[config.mk]
export PLATFORM = asap7
export DESIGN_NAME = xbar_return_arbiter
export DESIGN_NICKNAME = d
export VERILOG_FILES = /design/src/rtl/xbar_return_arbiter_pkg.sv /design/src/rtl/xbar_return_arbiter_rr_pick.sv /design/src/rtl/xbar_return_arbiter.sv
export SDC_FILE = /design/constraint.sdc
export NUM_CORES = 1
export LEC_CHECK = 0
export BUFFER_PORTS_ARGS = -buffer_cell BUFx2_ASAP7_75t_R
export CAP_MARGIN = 15
export CORE_MARGIN = 1
export CORE_UTILIZATION = 53
export CORNER = TC
export CTS_CLUSTER_SIZE = 8
export DETAILED_ROUTE_END_ITERATION = 8
export GPL_TIMING_DRIVEN = 1
export PLACE_DENSITY = 0.8
export SLEW_MARGIN = 40
export SYNTH_ARGS = -nofsm -noshare
export SYNTH_HDL_FRONTEND = slang
export SYNTH_SLANG_ARGS = --single-unit
export TNS_END_PERCENT = 5
[constraint.sdc]
# times in ps, capacitances in fF
create_clock -name ACLK -period 365 [get_ports ACLK]
set_input_delay 73 -clock ACLK [delete_from_list [all_inputs] [get_ports ACLK]]
set_output_delay 73 -clock ACLK [all_outputs]
set_load 5 [all_outputs]
[src/rtl/xbar_return_arbiter_pkg.sv]
// Shared types and helpers for the crossbar return-path arbiter: FSM states,
// index-width helpers and the round-robin pick function.
package xbar_return_arbiter_pkg;

    typedef enum logic {
        IDLE  = 1'b0,
        GRANT = 1'b1
    } arb_state_t;

    localparam int RR_MAX_N = 32;

    function automatic int slv_idx_w(input int n);
        return (n > 1) ? $clog2(n) : 1;
    endfunction

    function automatic int mst_idx_w(input int n);
        return (n > 1) ? $clog2(n) : 1;
    endfunction

    // First requester at or after ptr, wrapping at n; returns ptr when nobody requests.
    function automatic int rr_pick(input logic [RR_MAX_N-1:0] req, input int ptr, input int n);
        int idx;
        int result;
        result = ptr;
        for (int k = RR_MAX_N - 1; k >= 0; k--) begin
            if (k < n) begin
                idx = ptr + k;
                if (idx >= n) idx = idx - n;
                if (req[idx[4:0]]) result = idx;
            end
        end
        return result;
    endfunction

endpackage

[src/rtl/xbar_return_arbiter_rr_pick.sv]
// Pure combinational rotate-priority picker; reusable by the forward arbiter.
module rr_pick_comb
    import xbar_return_arbiter_pkg::*;
#(
    parameter int N = 2,
    parameter int W = 1
) (
    input  logic [N-1:0] i_req,
    input  logic [W-1:0] i_ptr,
    output logic [W-1:0] o_idx
);

    logic [RR_MAX_N-1:0] w_req_ext;

    always_comb begin
        w_req_ext        = '0;
        w_req_ext[N-1:0] = i_req;
        o_idx            = W'(rr_pick(w_req_ext, int'(i_ptr), N));
    end

endmodule

[src/rtl/xbar_return_arbiter.sv]
// Master-side return-path round-robin scheduler across slave return FIFOs.
// XBAR_RETURN_BURST_LOCK_EN: hold the grant until the last beat of a burst.
//
// state | meaning
// IDLE  | no grant; waiting for any slave front entry addressed to this master
// GRANT | grant_slave_number valid; beats drain while the master FIFO has room
module xbar_return_arbiter
    import xbar_return_arbiter_pkg::*;
#(
    parameter int masters            = 2,
    parameter int slaves             = 2,
    parameter int i_am_master_number = 0,
    localparam int MW = mst_idx_w(masters),
    localparam int SW = slv_idx_w(slaves)
) (
    input  logic          ACLK,
    input  logic          ARESETn,
    input  logic [slaves-1:0] slave_fifo_empty,
    input  logic [MW-1:0] slave_dest_master [0:slaves-1],
    input  logic [slaves-1:0] slave_front_last,
    input  logic          master_fifo_full,
    output logic [SW-1:0] grant_slave_number,
    output logic          push_to_fifo,
    output logic [15:0]   transfer_count
);

    arb_state_t      r_state;
    logic [SW-1:0]   r_grant;
    logic [SW-1:0]   r_rr_ptr;
    logic [15:0]     r_count;

    logic [slaves-1:0] w_req;
    logic [slaves-1:0] w_req_nxt;
    logic [slaves-1:0] w_gnt_onehot;
    logic [SW-1:0]     w_grant_inc;
    logic [SW-1:0]     w_pick_idle;
    logic [SW-1:0]     w_pick_next;
    logic              w_xfer;
    logic              w_last;
    logic              w_mid_burst;

    always_comb begin
        w_req = '0;
        for (int s = 0; s < slaves; s++) begin
            w_req[s] = ~slave_fifo_empty[s] & (slave_dest_master[s] == MW'(i_am_master_number));
        end
    end

    // A granted slave that is the only requester is dropped so the FSM falls back to IDLE.
    assign w_gnt_onehot = slaves'(1) << r_grant;
    assign w_req_nxt    = (w_req == w_gnt_onehot) ? '0 : w_req;
    assign w_grant_inc  = (r_grant == SW'(slaves - 1)) ? '0 : r_grant + 1'b1;

    assign push_to_fifo       = (r_state == GRANT) & w_req[r_grant];
    assign w_xfer             = push_to_fifo & ~master_fifo_full;
    assign grant_slave_number = r_grant;
    assign transfer_count     = r_count;

`ifdef XBAR_RETURN_BURST_LOCK_EN
    logic r_mid_burst;

    assign w_last      = slave_front_last[r_grant];
    assign w_mid_burst = r_mid_burst;

    always_ff @(posedge ACLK or negedge ARESETn) begin
        if (!ARESETn) begin
            r_mid_burst <= 1'b0;
        end else if (w_xfer) begin
            r_mid_burst <= ~w_last;
        end
    end
`else
    logic w_unused_last;

    assign w_unused_last = ^slave_front_last;
    assign w_last        = 1'b1;
    assign w_mid_burst   = 1'b0;
`endif

    rr_pick_comb #(.N(slaves), .W(SW)) u_pick_idle (
        .i_req (w_req),
        .i_ptr (r_rr_ptr),
        .o_idx (w_pick_idle)
    );

    rr_pick_comb #(.N(slaves), .W(SW)) u_pick_next (
        .i_req (w_req_nxt),
        .i_ptr (w_grant_inc),
        .o_idx (w_pick_next)
    );

    always_ff @(posedge ACLK or negedge ARESETn) begin
        if (!ARESETn) begin
            r_state  <= IDLE;
            r_grant  <= '0;
            r_rr_ptr <= '0;
        end else begin
            case (r_state)
                IDLE: begin
                    if (|w_req) begin
                        r_grant <= w_pick_idle;
                        r_state <= GRANT;
                    end
                end
                GRANT: begin
                    if (w_xfer && w_last) begin
                        r_rr_ptr <= w_grant_inc;
                        if (|w_req_nxt) begin
                            r_grant <= w_pick_next;
                        end else begin
                            r_state <= IDLE;
                        end
                    end else if (!w_xfer && !w_req[r_grant] && !w_mid_burst) begin
                        r_state <= IDLE;
                    end
                end
                default: r_state <= IDLE;
            endcase
        end
    end

    always_ff @(posedge ACLK or negedge ARESETn) begin
        if (!ARESETn) begin
            r_count <= '0;
        end else if (w_xfer) begin
            r_count <= r_count + 16'd1;
        end
    end

endmodule

==> results of run 1 <==
sequential cells by signal (all words and copies together), names as in the netlist:
signal and cells:
r_rr_ptr 1, r_state 1, transfer_count 16, grant_slave_number 1
Yosys cell counts:
library cell / instances / area, µm²
BUFx6f: 1 / 0.146
INVx1: 21 / 0.919
XNOR2x1: 5 / 0.875
OA21x2: 1 / 0.102
MAJx2: 1 / 0.131
OR2x2: 3 / 0.262
NOR2x1: 3 / 0.262
DFFASRHQNx1: 19 / 7.20
AND3x1: 1 / 0.0875
AND2x2: 5 / 0.437
XNOR2x2: 6 / 0.962
TIEHIx1: 1 / 0.0437
OR3x1: 9 / 0.787
OR4x1: 4 / 0.408
NAND2x1: 1 / 0.0875
AOI21x1: 1 / 0.117
OAI21x1: 5 / 0.583
OR5x1: 2 / 0.233
AO21x1: 5 / 0.437
per-layer routing:
metal	vias up	track usage [%]	wire, µm
M1	357	-	-
M2	493	12.1	80
M3	60	13.1	123
M4	14	2.15	21
M5	0	2.28	9
M6	0	0	0
M7	-	0	0
per-stage QoR:
step                util [%]  hold WS (ps)  total power, mW
global route            72.8          30.1            0.191
floorplan                  -          51.8            0.130
CTS                     72.8          30.6            0.186
global placement        71.0          65.7            0.147
finish                  72.8          30.5            0.185
detailed placement      71.0          66.4            0.148
kinds of logic (layout without fill, tap and decap cells):
group | count (synthesis) | in the layout | synth area share, %
adder cells (fa/ha/maj) | 1 | 1 | 0.932
buffers and inverters | 22 | 49 | 7.56
flip-flops | 19 | 19 | 51.1
AO/OA/AOI/OAI | 12 | 12 | 8.80
AND/OR/NAND/NOR | 28 | 28 | 18.2
other | 1 | 19 | 0.311
XOR/XNOR | 11 | 11 | 13.0
final cells by class:
cell class / count / area (µm²)
clock buffer: 4 / 0.423
fill: 141 / 6.72
inverter: 21 / 0.919
multi-input combinational: 52 / 5.77
sequential: 19 / 7.20
tap: 36 / 1.05
tie: 19 / 0.831
timing repair buffer: 24 / 1.75
power groups by stage:
stage	clock network (mW)	registers (mW)	logic, mW
floorplan	0	0.0809	0.0490
global placement	0	0.0825	0.0642
detailed placement	0	0.0831	0.0649
CTS	0.0390	0.0816	0.0656
global route	0.0408	0.0828	0.0677
finish	0.0388	0.0817	0.0650
final timing paths:
path                                    start                 end  slack (ps)
max in group asynchronous             ARESETn            r_rr_ptr         311
max                         transfer_count[1]  transfer_count[15]          53
max reg2reg                 transfer_count[1]  transfer_count[15]          53
min                                   ARESETn  transfer_count[10]          30
min in group ACLK            master_fifo_full             r_state          45
min reg2reg                transfer_count[15]  transfer_count[15]          64
==> flow_metrics.env, run 1 <==
export IMPL_status="completed"
export IMPL_die_area_um2=51.2
export IMPL_mostFrequentLayoutCell="BUFx2"
export IMPL_viasPerCell=5.28
export IMPL_cts_hold_buffers_added=0
export IMPL_crit_type="reg2reg"
export IMPL_die_h_um=7.16
export IMPL_grt_pass1_vias=955
export IMPL_grt_ovfl_total=0
export IMPL_drt_initial_drc_count=23
export IMPL_cp_common_cell="OR3x1"
export IMPL_crit_chain="OR5x1 -> OR3x1 -> OR3x1 -> OR4x1 -> XNOR2x1"
export IMPL_powerDensity_nw_per_um2=10300
export IMPL_wl_per_cell_um=1.34
export IMPL_htreeDepth=1
export IMPL_syn_cell_area_um2=14.1
export IMPL_cts_sink_count=19
export IMPL_pre_cts_slack_ps=54.7
export IMPL_r2r_cells=5
export IMPL_drive_gt1_share_pct=31.7
export IMPL_path_clk_slew_ps=34
export IMPL_p_int_uw=114
export IMPL_p_switching_uw=71.7
export IMPL_ir_drop_mv=6.03
export IMPL_switching_share_pct=38.6
export IMPL_clk_latency_ps=45
export IMPL_gp_congestion=0.501
export IMPL_cts_tree="done"
export IMPL_synth_warnings=1
export IMPL_synthCells=94
export IMPL_p_leak_nw=11.3
export IMPL_grt_pass1_wl_um=401
export IMPL_grt_usage_pct=6.08
export IMPL_seqPwrFrac_pct=44.0
export IMPL_cts_setup_buffers=0
export IMPL_hold_viol=0
export IMPL_nNetsFinal=149
export IMPL_detail_route_first_pass_iterations=2
export IMPL_yosysUniqueCellTypes=19
export IMPL_seq_area_frac_synth_pct=51.1
export IMPL_final_min_clock_period_ps=312
export IMPL_finalWirelength_um=235
export IMPL_final_setup_viol_count=0
export IMPL_boundaryPins=27
export IMPL_cp_data_required_time_ps=393
export IMPL_layout_cells_non_filler=175
export IMPL_core_um2=24.7
export IMPL_crit_path_end_kind="register"
export IMPL_max_freq_mhz=3210
export IMPL_critPathMaxFanout=10
export IMPL_rsz0062_at_grt="no"
export IMPL_fin_area_um2=17.9
export IMPL_die_x_um=7.16
export IMPL_hold_class="in2async"
export IMPL_clock_path_buffers=2
export IMPL_synth_seq_cells=19
export IMPL_slew_headroom_pct=74.7
export IMPL_io_buffers=24
export IMPL_start_util_pct=57.1
export IMPL_grt_max_degree=20
export IMPL_vias=924
export IMPL_dp_cells=171
export IMPL_slowest_delay_ps=84
export IMPL_tightest_slew_ps=81.1
export IMPL_syn_avg_cell_area_um2=0.150
export IMPL_period_share_pct=85.5
export IMPL_start_kind="register"
export IMPL_ant_nets=0
export IMPL_crit_buf_inv=0
export IMPL_dp_hpwl_um=181
export IMPL_cp_num_cells=5
export IMPL_combPwrFrac_pct=35.0
export IMPL_clkPwrFrac_pct=20.9
export IMPL_crit_arrival_ps=340
export IMPL_drc=0
export IMPL_dpl_instance_area_um2=17.5
export IMPL_cts_root_buf="BUFx2"
export IMPL_slowest_stage="DFFASRHQNx1"
export IMPL_antenna_cells=0
export IMPL_finalSetupTns_ps=0
export IMPL_final_cell_mix="BUFx2 (27), INVx1 (21), DFFASRHQNx1 (19), TIEHIx1 (19), OR3x1 (9)"
export IMPL_post_cts_resize_count=0
export IMPL_drv_cap=0
export IMPL_final_max_slew_viol_count=0
export IMPL_crit_family="simple AND/OR/NAND/NOR gates"
export IMPL_placementRows=18
export IMPL_finalClockSkew_ps=4.00
export IMPL_setup_slack_ps=53.0
export IMPL_cts_buffers=3
export IMPL_area_delta_synth_final_pct=27.4
Note: power is estimated with default switching activity, not from simulation.
==> inputs of run 2 (changes only) <==
ABC_AREA = 1   (was default)
CORE_MARGIN = 2   (was 1)
CORE_UTILIZATION = 55   (was 53)
CTS_CLUSTER_SIZE = 14   (was 8)
PLACE_DENSITY = 0.81   (was 0.8)
==> run 2 against run 1 <==
  * Final cell count grew 22%
  * Via count grew 21%
  * Clock power shrank 23%
  * Sequential power shrank 7.3%
  * Register-to-register slack gained 14 ps
  * First-iteration DRC count shrank 26%
  * Utilization shrank 1.6 points
  * Critical path depth grew 1
  * Count of clock-buffer cells in the layout is the same
  * Non-clock buffer count grew 1
  * Largest cell class is now multi-input gates
==> flow_metrics.env, run 2 <==
export IMPL_status="completed"
export IMPL_vias=1121
export IMPL_path_clk_slew_ps=32
export IMPL_final_max_slew_viol_count=0
export IMPL_powerDensity_nw_per_um2=8840
export IMPL_hold_viol=0
export IMPL_wl_per_cell_um=1.45
export IMPL_viasPerCell=5.26
export IMPL_syn_avg_cell_area_um2=0.136
export IMPL_yosysUniqueCellTypes=20
export IMPL_seq_area_frac_synth_pct=41.8
export IMPL_grt_ovfl_total=0
export IMPL_synth_area_leader_cell="DFFASRHQNx1"
export IMPL_finalClockSkew_ps=3.91
export IMPL_grt_max_degree=20
export IMPL_cts_buffers=3
export IMPL_cts_setup_buffers=0
export IMPL_ys_async_sr_fraction_pct=100
export IMPL_dp_hpwl_um=261
export IMPL_nNetsFinal=183
export IMPL_slew_headroom_pct=73.3
export IMPL_area_delta_synth_final_pct=22.9
export IMPL_whs_ps=30.4
export IMPL_p_switching_uw=82.6
export IMPL_io_buffers=24
export IMPL_gp_congestion=0.510
export IMPL_detail_route_first_pass_iterations=4
export IMPL_synth_area_leaders="DFFASRHQNx1 (42%), NOR2x1 (11%), NAND2x1 (9.1%)"
export IMPL_synth_seq_cells=19
export IMPL_rsz0062_at_grt="no"
export IMPL_seq_area_um2=7.20
export IMPL_cp_data_required_time_ps=292
export IMPL_synth_warnings=1
export IMPL_grt_usage_pct=4.42
export IMPL_clock_path_buffers=2
export IMPL_final_setup_viol_count=0
export IMPL_final_min_clock_period_ps=320
export IMPL_p_leak_nw=14.8
export IMPL_period_share_pct=87.8
export IMPL_switching_share_pct=44.2
export IMPL_mostFrequentLayoutCell="BUFx2"
export IMPL_core_um2=29.7
export IMPL_cts_hold_buffers_added=0
export IMPL_synth_top_cell_area_share_pct=41.8
export IMPL_max_freq_mhz=3120
export IMPL_post_cts_resize_count=0
export IMPL_p_int_uw=104
export IMPL_synth_common_cells="NOR2x1 (22), DFFASRHQNx1 (19), INVx1 (19), NAND2x1 (18), XOR2x2 (8)"
export IMPL_cts_root_buf="BUFx2"
export IMPL_seqPwrFrac_pct=40.5
export IMPL_largest_reg_flops=16
export IMPL_tightest_slew_ps=85.3
export IMPL_total_power_uw=187
export IMPL_top_layer="M5"
export IMPL_final_cell_mix="BUFx2 (28), NOR2x1 (22), INVx1 (19), DFFASRHQNx1 (19), TIEHIx1 (19)"
export IMPL_htreeDepth=1
export IMPL_wl_m3_um=153
export IMPL_route_m4_wl_um=33
export IMPL_multi_input_area_um2=8.81
export IMPL_start_kind="register"
export IMPL_drv_cap=0
export IMPL_finalWirelength_um=308
export IMPL_grt_pass1_vias=1192
export IMPL_clkPwrFrac_pct=15.9
export IMPL_die_x_um=9.60
export IMPL_boundaryPins=27
export IMPL_cts_sink_count=19
export IMPL_ys_flop_type="DFFASRHQNx1"
export IMPL_clk_latency_ps=45
export IMPL_syn_cell_area_um2=17.2
export IMPL_drive_gt1_share_pct=28.9
export IMPL_combPwrFrac_pct=43.6
export IMPL_grt_pass1_wl_um=516
export IMPL_start_util_pct=57.9
export IMPL_ant_nets=0
export IMPL_m2_length_um=103
export IMPL_crit_type="reg2out"
export IMPL_antenna_cells=0
export IMPL_synth_most_common_cell="NOR2x1"
export IMPL_die_h_um=9.60
export IMPL_cts_tree="done"
export IMPL_n_fill_cell=171
export IMPL_critPathMaxFanout=4
export IMPL_die_area_um2=92.1
export IMPL_finalSetupTns_ps=0
export IMPL_crit_path_end_kind="output pin"
export IMPL_placementRows=20
export IMPL_drc=0
export IMPL_synthCells=127
export IMPL_crit_arrival_ps=247
export IMPL_ir_drop_mv=4.25
export IMPL_hold_class="in2async"
export IMPL_drt_initial_drc_count=17
[run 2: changes by cell type after synthesis, moves of 6 or more]
cell     delta
XNOR2x2     -6
NAND2x1    +17
OR3x1       -9
XOR2x2      +8
NOR2x1     +19
[run 2: cells by family (layout without fill, tap and decap cells)]
| logic type | count (synthesis) | count (layout) | share of synthesized area, % |
|---|---|---|---|
| other cells | 1 | 19 | 0.254 |
| compound gates | 18 | 18 | 11.2 |
| flops | 19 | 19 | 41.8 |
| simple gates | 56 | 56 | 30.5 |
| buf+inv | 23 | 51 | 6.77 |
| xor+xnor | 10 | 10 | 9.48 |
[run 2: layout make-up]
type / instances / share of cell area [%]
tie cells: 19 / 3.93
repair buffers: 25 / 8.68
inverters: 22 / 4.82
clock buffers: 4 / 1.38
well taps: 40 / 5.51
flip-flops and latches: 19 / 34.0
multi-input cells: 84 / 41.6
[run 2: worst max-delay path, cell delays in order, from the launching register on]
cell and delay (ps):
DFFASRHQNx1 84, INVx3 24, NOR2x2 15, NAND2x1 18
AND2x2 24, INVx1 9, BUFx2 27
[run 2: path summary, 6_finish.rpt]
kind | from | endpoint | slack, ps | cells after the start
min reg2reg | transfer_count[5] | transfer_count[5] | 63 | 1
min in group ACLK | transfer_count[5] | transfer_count[5] | 63 | 1
min | ARESETn | r_state | 30 | 1
max | grant_slave_number | push_to_fifo | 45 | 6
max reg2reg | grant_slave_number | transfer_count[4] | 67 | 8
max in group asynchronous | ARESETn | grant_slave_number | 309 | 1
[run 2: power groups by stage]
stage	combinational, mW	clock [mW]	sequential, mW
2_1_floorplan	0.0648	0	0.0761
3_3_place_gp	0.0805	0	0.0770
3_5_place_dp	0.0822	0	0.0774
4_1_cts	0.0826	0.0303	0.0757
5_1_grt	0.0860	0.0322	0.0767
6_report	0.0816	0.0298	0.0757
[run 2: stage by stage]
stage / std cells / utilization [%] / setup slack [ps] / area [µm²]
floorplan: 145 / - / 106 / 18.0
detailed placement: 209 / 70.1 / 66.7 / 20.9
global placement: 209 / 70.1 / 70.4 / 20.9
finish: 213 / 71.1 / 44.6 / 21.2
CTS: 213 / 71.1 / 43.8 / 21.2
global route: 213 / 71.1 / 32.0 / 21.2
[run 2: routing by layer]
metal  track usage [%]  vias to the layer above
M7                   0                        -
M6                   0                        0
M5                2.05                        0
M4                2.07                       17
M3                9.07                       58
M2                8.41                      593
M1                   -                      453
==> inputs of run 3 (changes only) <==
ABC_AREA = default   (was 1)
CORE_UTILIZATION = 57   (was 55)
PLACE_DENSITY = 0.85   (was 0.81)
clock period = 415 ps   (was 365 ps; I/O delays follow)
==> run 3 against run 2 <==
  * Total power down 13%
  * Critical path depth shrank 1
  * Clock power rose by 16%
  * Sequential power decreased by 5.5%
  * Utilization up 8.2 points
  * Flip-flop and latch count unchanged
  * Combinational power shrank 30%
  * Via count fell by 18%
  * Design area fell by 15%
  * Sequential share of layout area increased by 6.2 points
  * Clock skew decreased by 0.61 ps
  * Register-to-register slack better by 34 ps
  * Largest power group is now registers
==> flow_metrics.env, run 3 (synthesis gave the netlist of run 1 again) <==
export IMPL_p_int_uw=100
export IMPL_grt_max_degree=20
export IMPL_drv_cap=0
export IMPL_cp_common_cell="OR3x1"
export IMPL_powerDensity_nw_per_um2=9120
export IMPL_die_h_um=8.97
export IMPL_wl_per_cell_um=1.45
export IMPL_cts_buffers=3
export IMPL_layout_cells_non_filler=173
export IMPL_cts_tree="done"
export IMPL_combPwrFrac_pct=34.9
export IMPL_detail_route_first_pass_iterations=2
export IMPL_path_clk_slew_ps=34
export IMPL_placementRows=17
export IMPL_antenna_cells=0
export IMPL_period_share_pct=75.8
export IMPL_p_switching_uw=63.0
export IMPL_cp_data_required_time_ps=444
export IMPL_htreeDepth=1
export IMPL_boundaryPins=27
export IMPL_dp_cells=169
export IMPL_io_buffers=24
export IMPL_start_kind="register"
export IMPL_cts_hold_buffers_added=0
export IMPL_clk_latency_ps=46
export IMPL_grt_pass1_wl_um=425
export IMPL_die_area_um2=80.5
export IMPL_crit_path_end_kind="register"
export IMPL_setup_slack_ps=100
export IMPL_ant_nets=0
export IMPL_p_leak_nw=11.3
export IMPL_drc=0
export IMPL_rrSetupSlack_ps=100
export IMPL_viasPerCell=5.32
export IMPL_final_min_clock_period_ps=315
export IMPL_die_x_um=8.97
export IMPL_seqPwrFrac_pct=43.9
export IMPL_finalWirelength_um=251
export IMPL_nNetsFinal=149
export IMPL_cts_sink_count=19
export IMPL_largest_reg_flops=16
export IMPL_area_delta_synth_final_pct=27.0
export IMPL_final_cell_mix="BUFx2 (27), INVx1 (21), DFFASRHQNx1 (19), TIEHIx1 (19), OR3x1 (9)"
export IMPL_critPathMaxFanout=10
export IMPL_crit_type="reg2reg"
export IMPL_final_max_slew_viol_count=0
export IMPL_max_freq_mhz=3180
export IMPL_cp_num_cells=5
export IMPL_crit_family="simple AND/OR/NAND/NOR gates"
export IMPL_rsz0062_at_grt="no"
export IMPL_grt_pass1_vias=889
export IMPL_crit_buf_inv=0
export IMPL_cts_root_buf="BUFx2"
export IMPL_dp_hpwl_um=208
export IMPL_grt_ovfl_total=0
export IMPL_vias=920
export IMPL_r2r_cells=5
export IMPL_finalSetupTns_ps=0
export IMPL_cts_setup_buffers=0
export IMPL_crit_chain="OR5x1 -> OR3x1 -> OR3x1 -> OR4x1 -> XNOR2x1"
export IMPL_slew_headroom_pct=74.1
export IMPL_drive_gt1_share_pct=31.7
export IMPL_gp_congestion=0.539
export IMPL_finalClockSkew_ps=3.29
export IMPL_hold_class="in2async"
export IMPL_clock_path_buffers=2
export IMPL_final_setup_viol_count=0
export IMPL_ir_drop_mv=4.27
export IMPL_drt_initial_drc_count=32
export IMPL_status="completed"
export IMPL_hold_viol=0
export IMPL_slowest_stage="DFFASRHQNx1"
export IMPL_tightest_slew_ps=82.8
export IMPL_switching_share_pct=38.6
export IMPL_crit_arrival_ps=344
export IMPL_post_cts_resize_count=0
export IMPL_mostFrequentLayoutCell="BUFx2"
export IMPL_start_util_pct=62.4
export IMPL_grt_usage_pct=4.13
export IMPL_clkPwrFrac_pct=21.2
export IMPL_core_um2=22.6
export IMPL_pre_cts_slack_ps=104
export IMPL_total_power_uw=163
export IMPL_slowest_delay_ps=84
-- run 3: changes by cell type in the layout (fill, tap and decap cells not counted), moves of 3 or more --
cell | previous run | this run
OR3x1 | 0 | 9
AND3x1 | 6 | 1
NAND3x1 | 3 | 0
NOR2x1 | 22 | 3
XOR2x2 | 8 | 0
AOI21x1 | 6 | 1
OA21x2 | 4 | 1
NAND2x1 | 18 | 1
XNOR2x1 | 0 | 5
OR4x1 | 0 | 4
XNOR2x2 | 0 | 6
-- run 3: path summary, 6_finish.rpt --
check | from | endpoint
max | transfer_count[0] | transfer_count[15]
min | ARESETn | transfer_count[14]
max reg2reg | transfer_count[0] | transfer_count[15]
min reg2reg | transfer_count[15] | transfer_count[15]
max in group asynchronous | ARESETn | r_rr_ptr
min in group ACLK | master_fifo_full | r_state
-- run 3: per-layer routing --
layer | vias up | wire, µm | global-route usage (%)
M1 | 356 | - | -
M2 | 483 | 87 | 8.49
M3 | 66 | 122 | 8.17
M4 | 15 | 31 | 2.07
M5 | 0 | 9 | 1.47
M6 | 0 | 0 | 0
M7 | - | 0 | 0
-- run 3: area by class of cell --
type / instances / area [µm²]
Tie cell: 19 / 0.831
Fill cell: 111 / 4.67
Multi-Input combinational cell: 52 / 5.77
Timing Repair Buffer: 24 / 1.75
Inverter: 21 / 0.919
Tap cell: 34 / 0.991
Sequential cell: 19 / 7.20
Clock buffer: 4 / 0.423
-- run 3: power by group through the flow --
stage	Sequential, mW	Clock (mW)	Combinational, mW
finish	0.0715	0.0346	0.0570
global route	0.0724	0.0366	0.0603
CTS	0.0715	0.0346	0.0580
detailed placement	0.0731	0	0.0578
global placement	0.0727	0	0.0569
floorplan	0.0712	0	0.0431
-- run 3: per-stage QoR --
stage / area, µm² / hold slack [ps] / utilization [%]
floorplan: 14.9 / 61.8 / -
finish: 17.9 / 39.0 / 79.3
global placement: 17.5 / 65.8 / 77.4
detailed placement: 17.5 / 66.4 / 77.4
CTS: 17.9 / 40.2 / 79.3
global route: 17.9 / 38.1 / 79.3
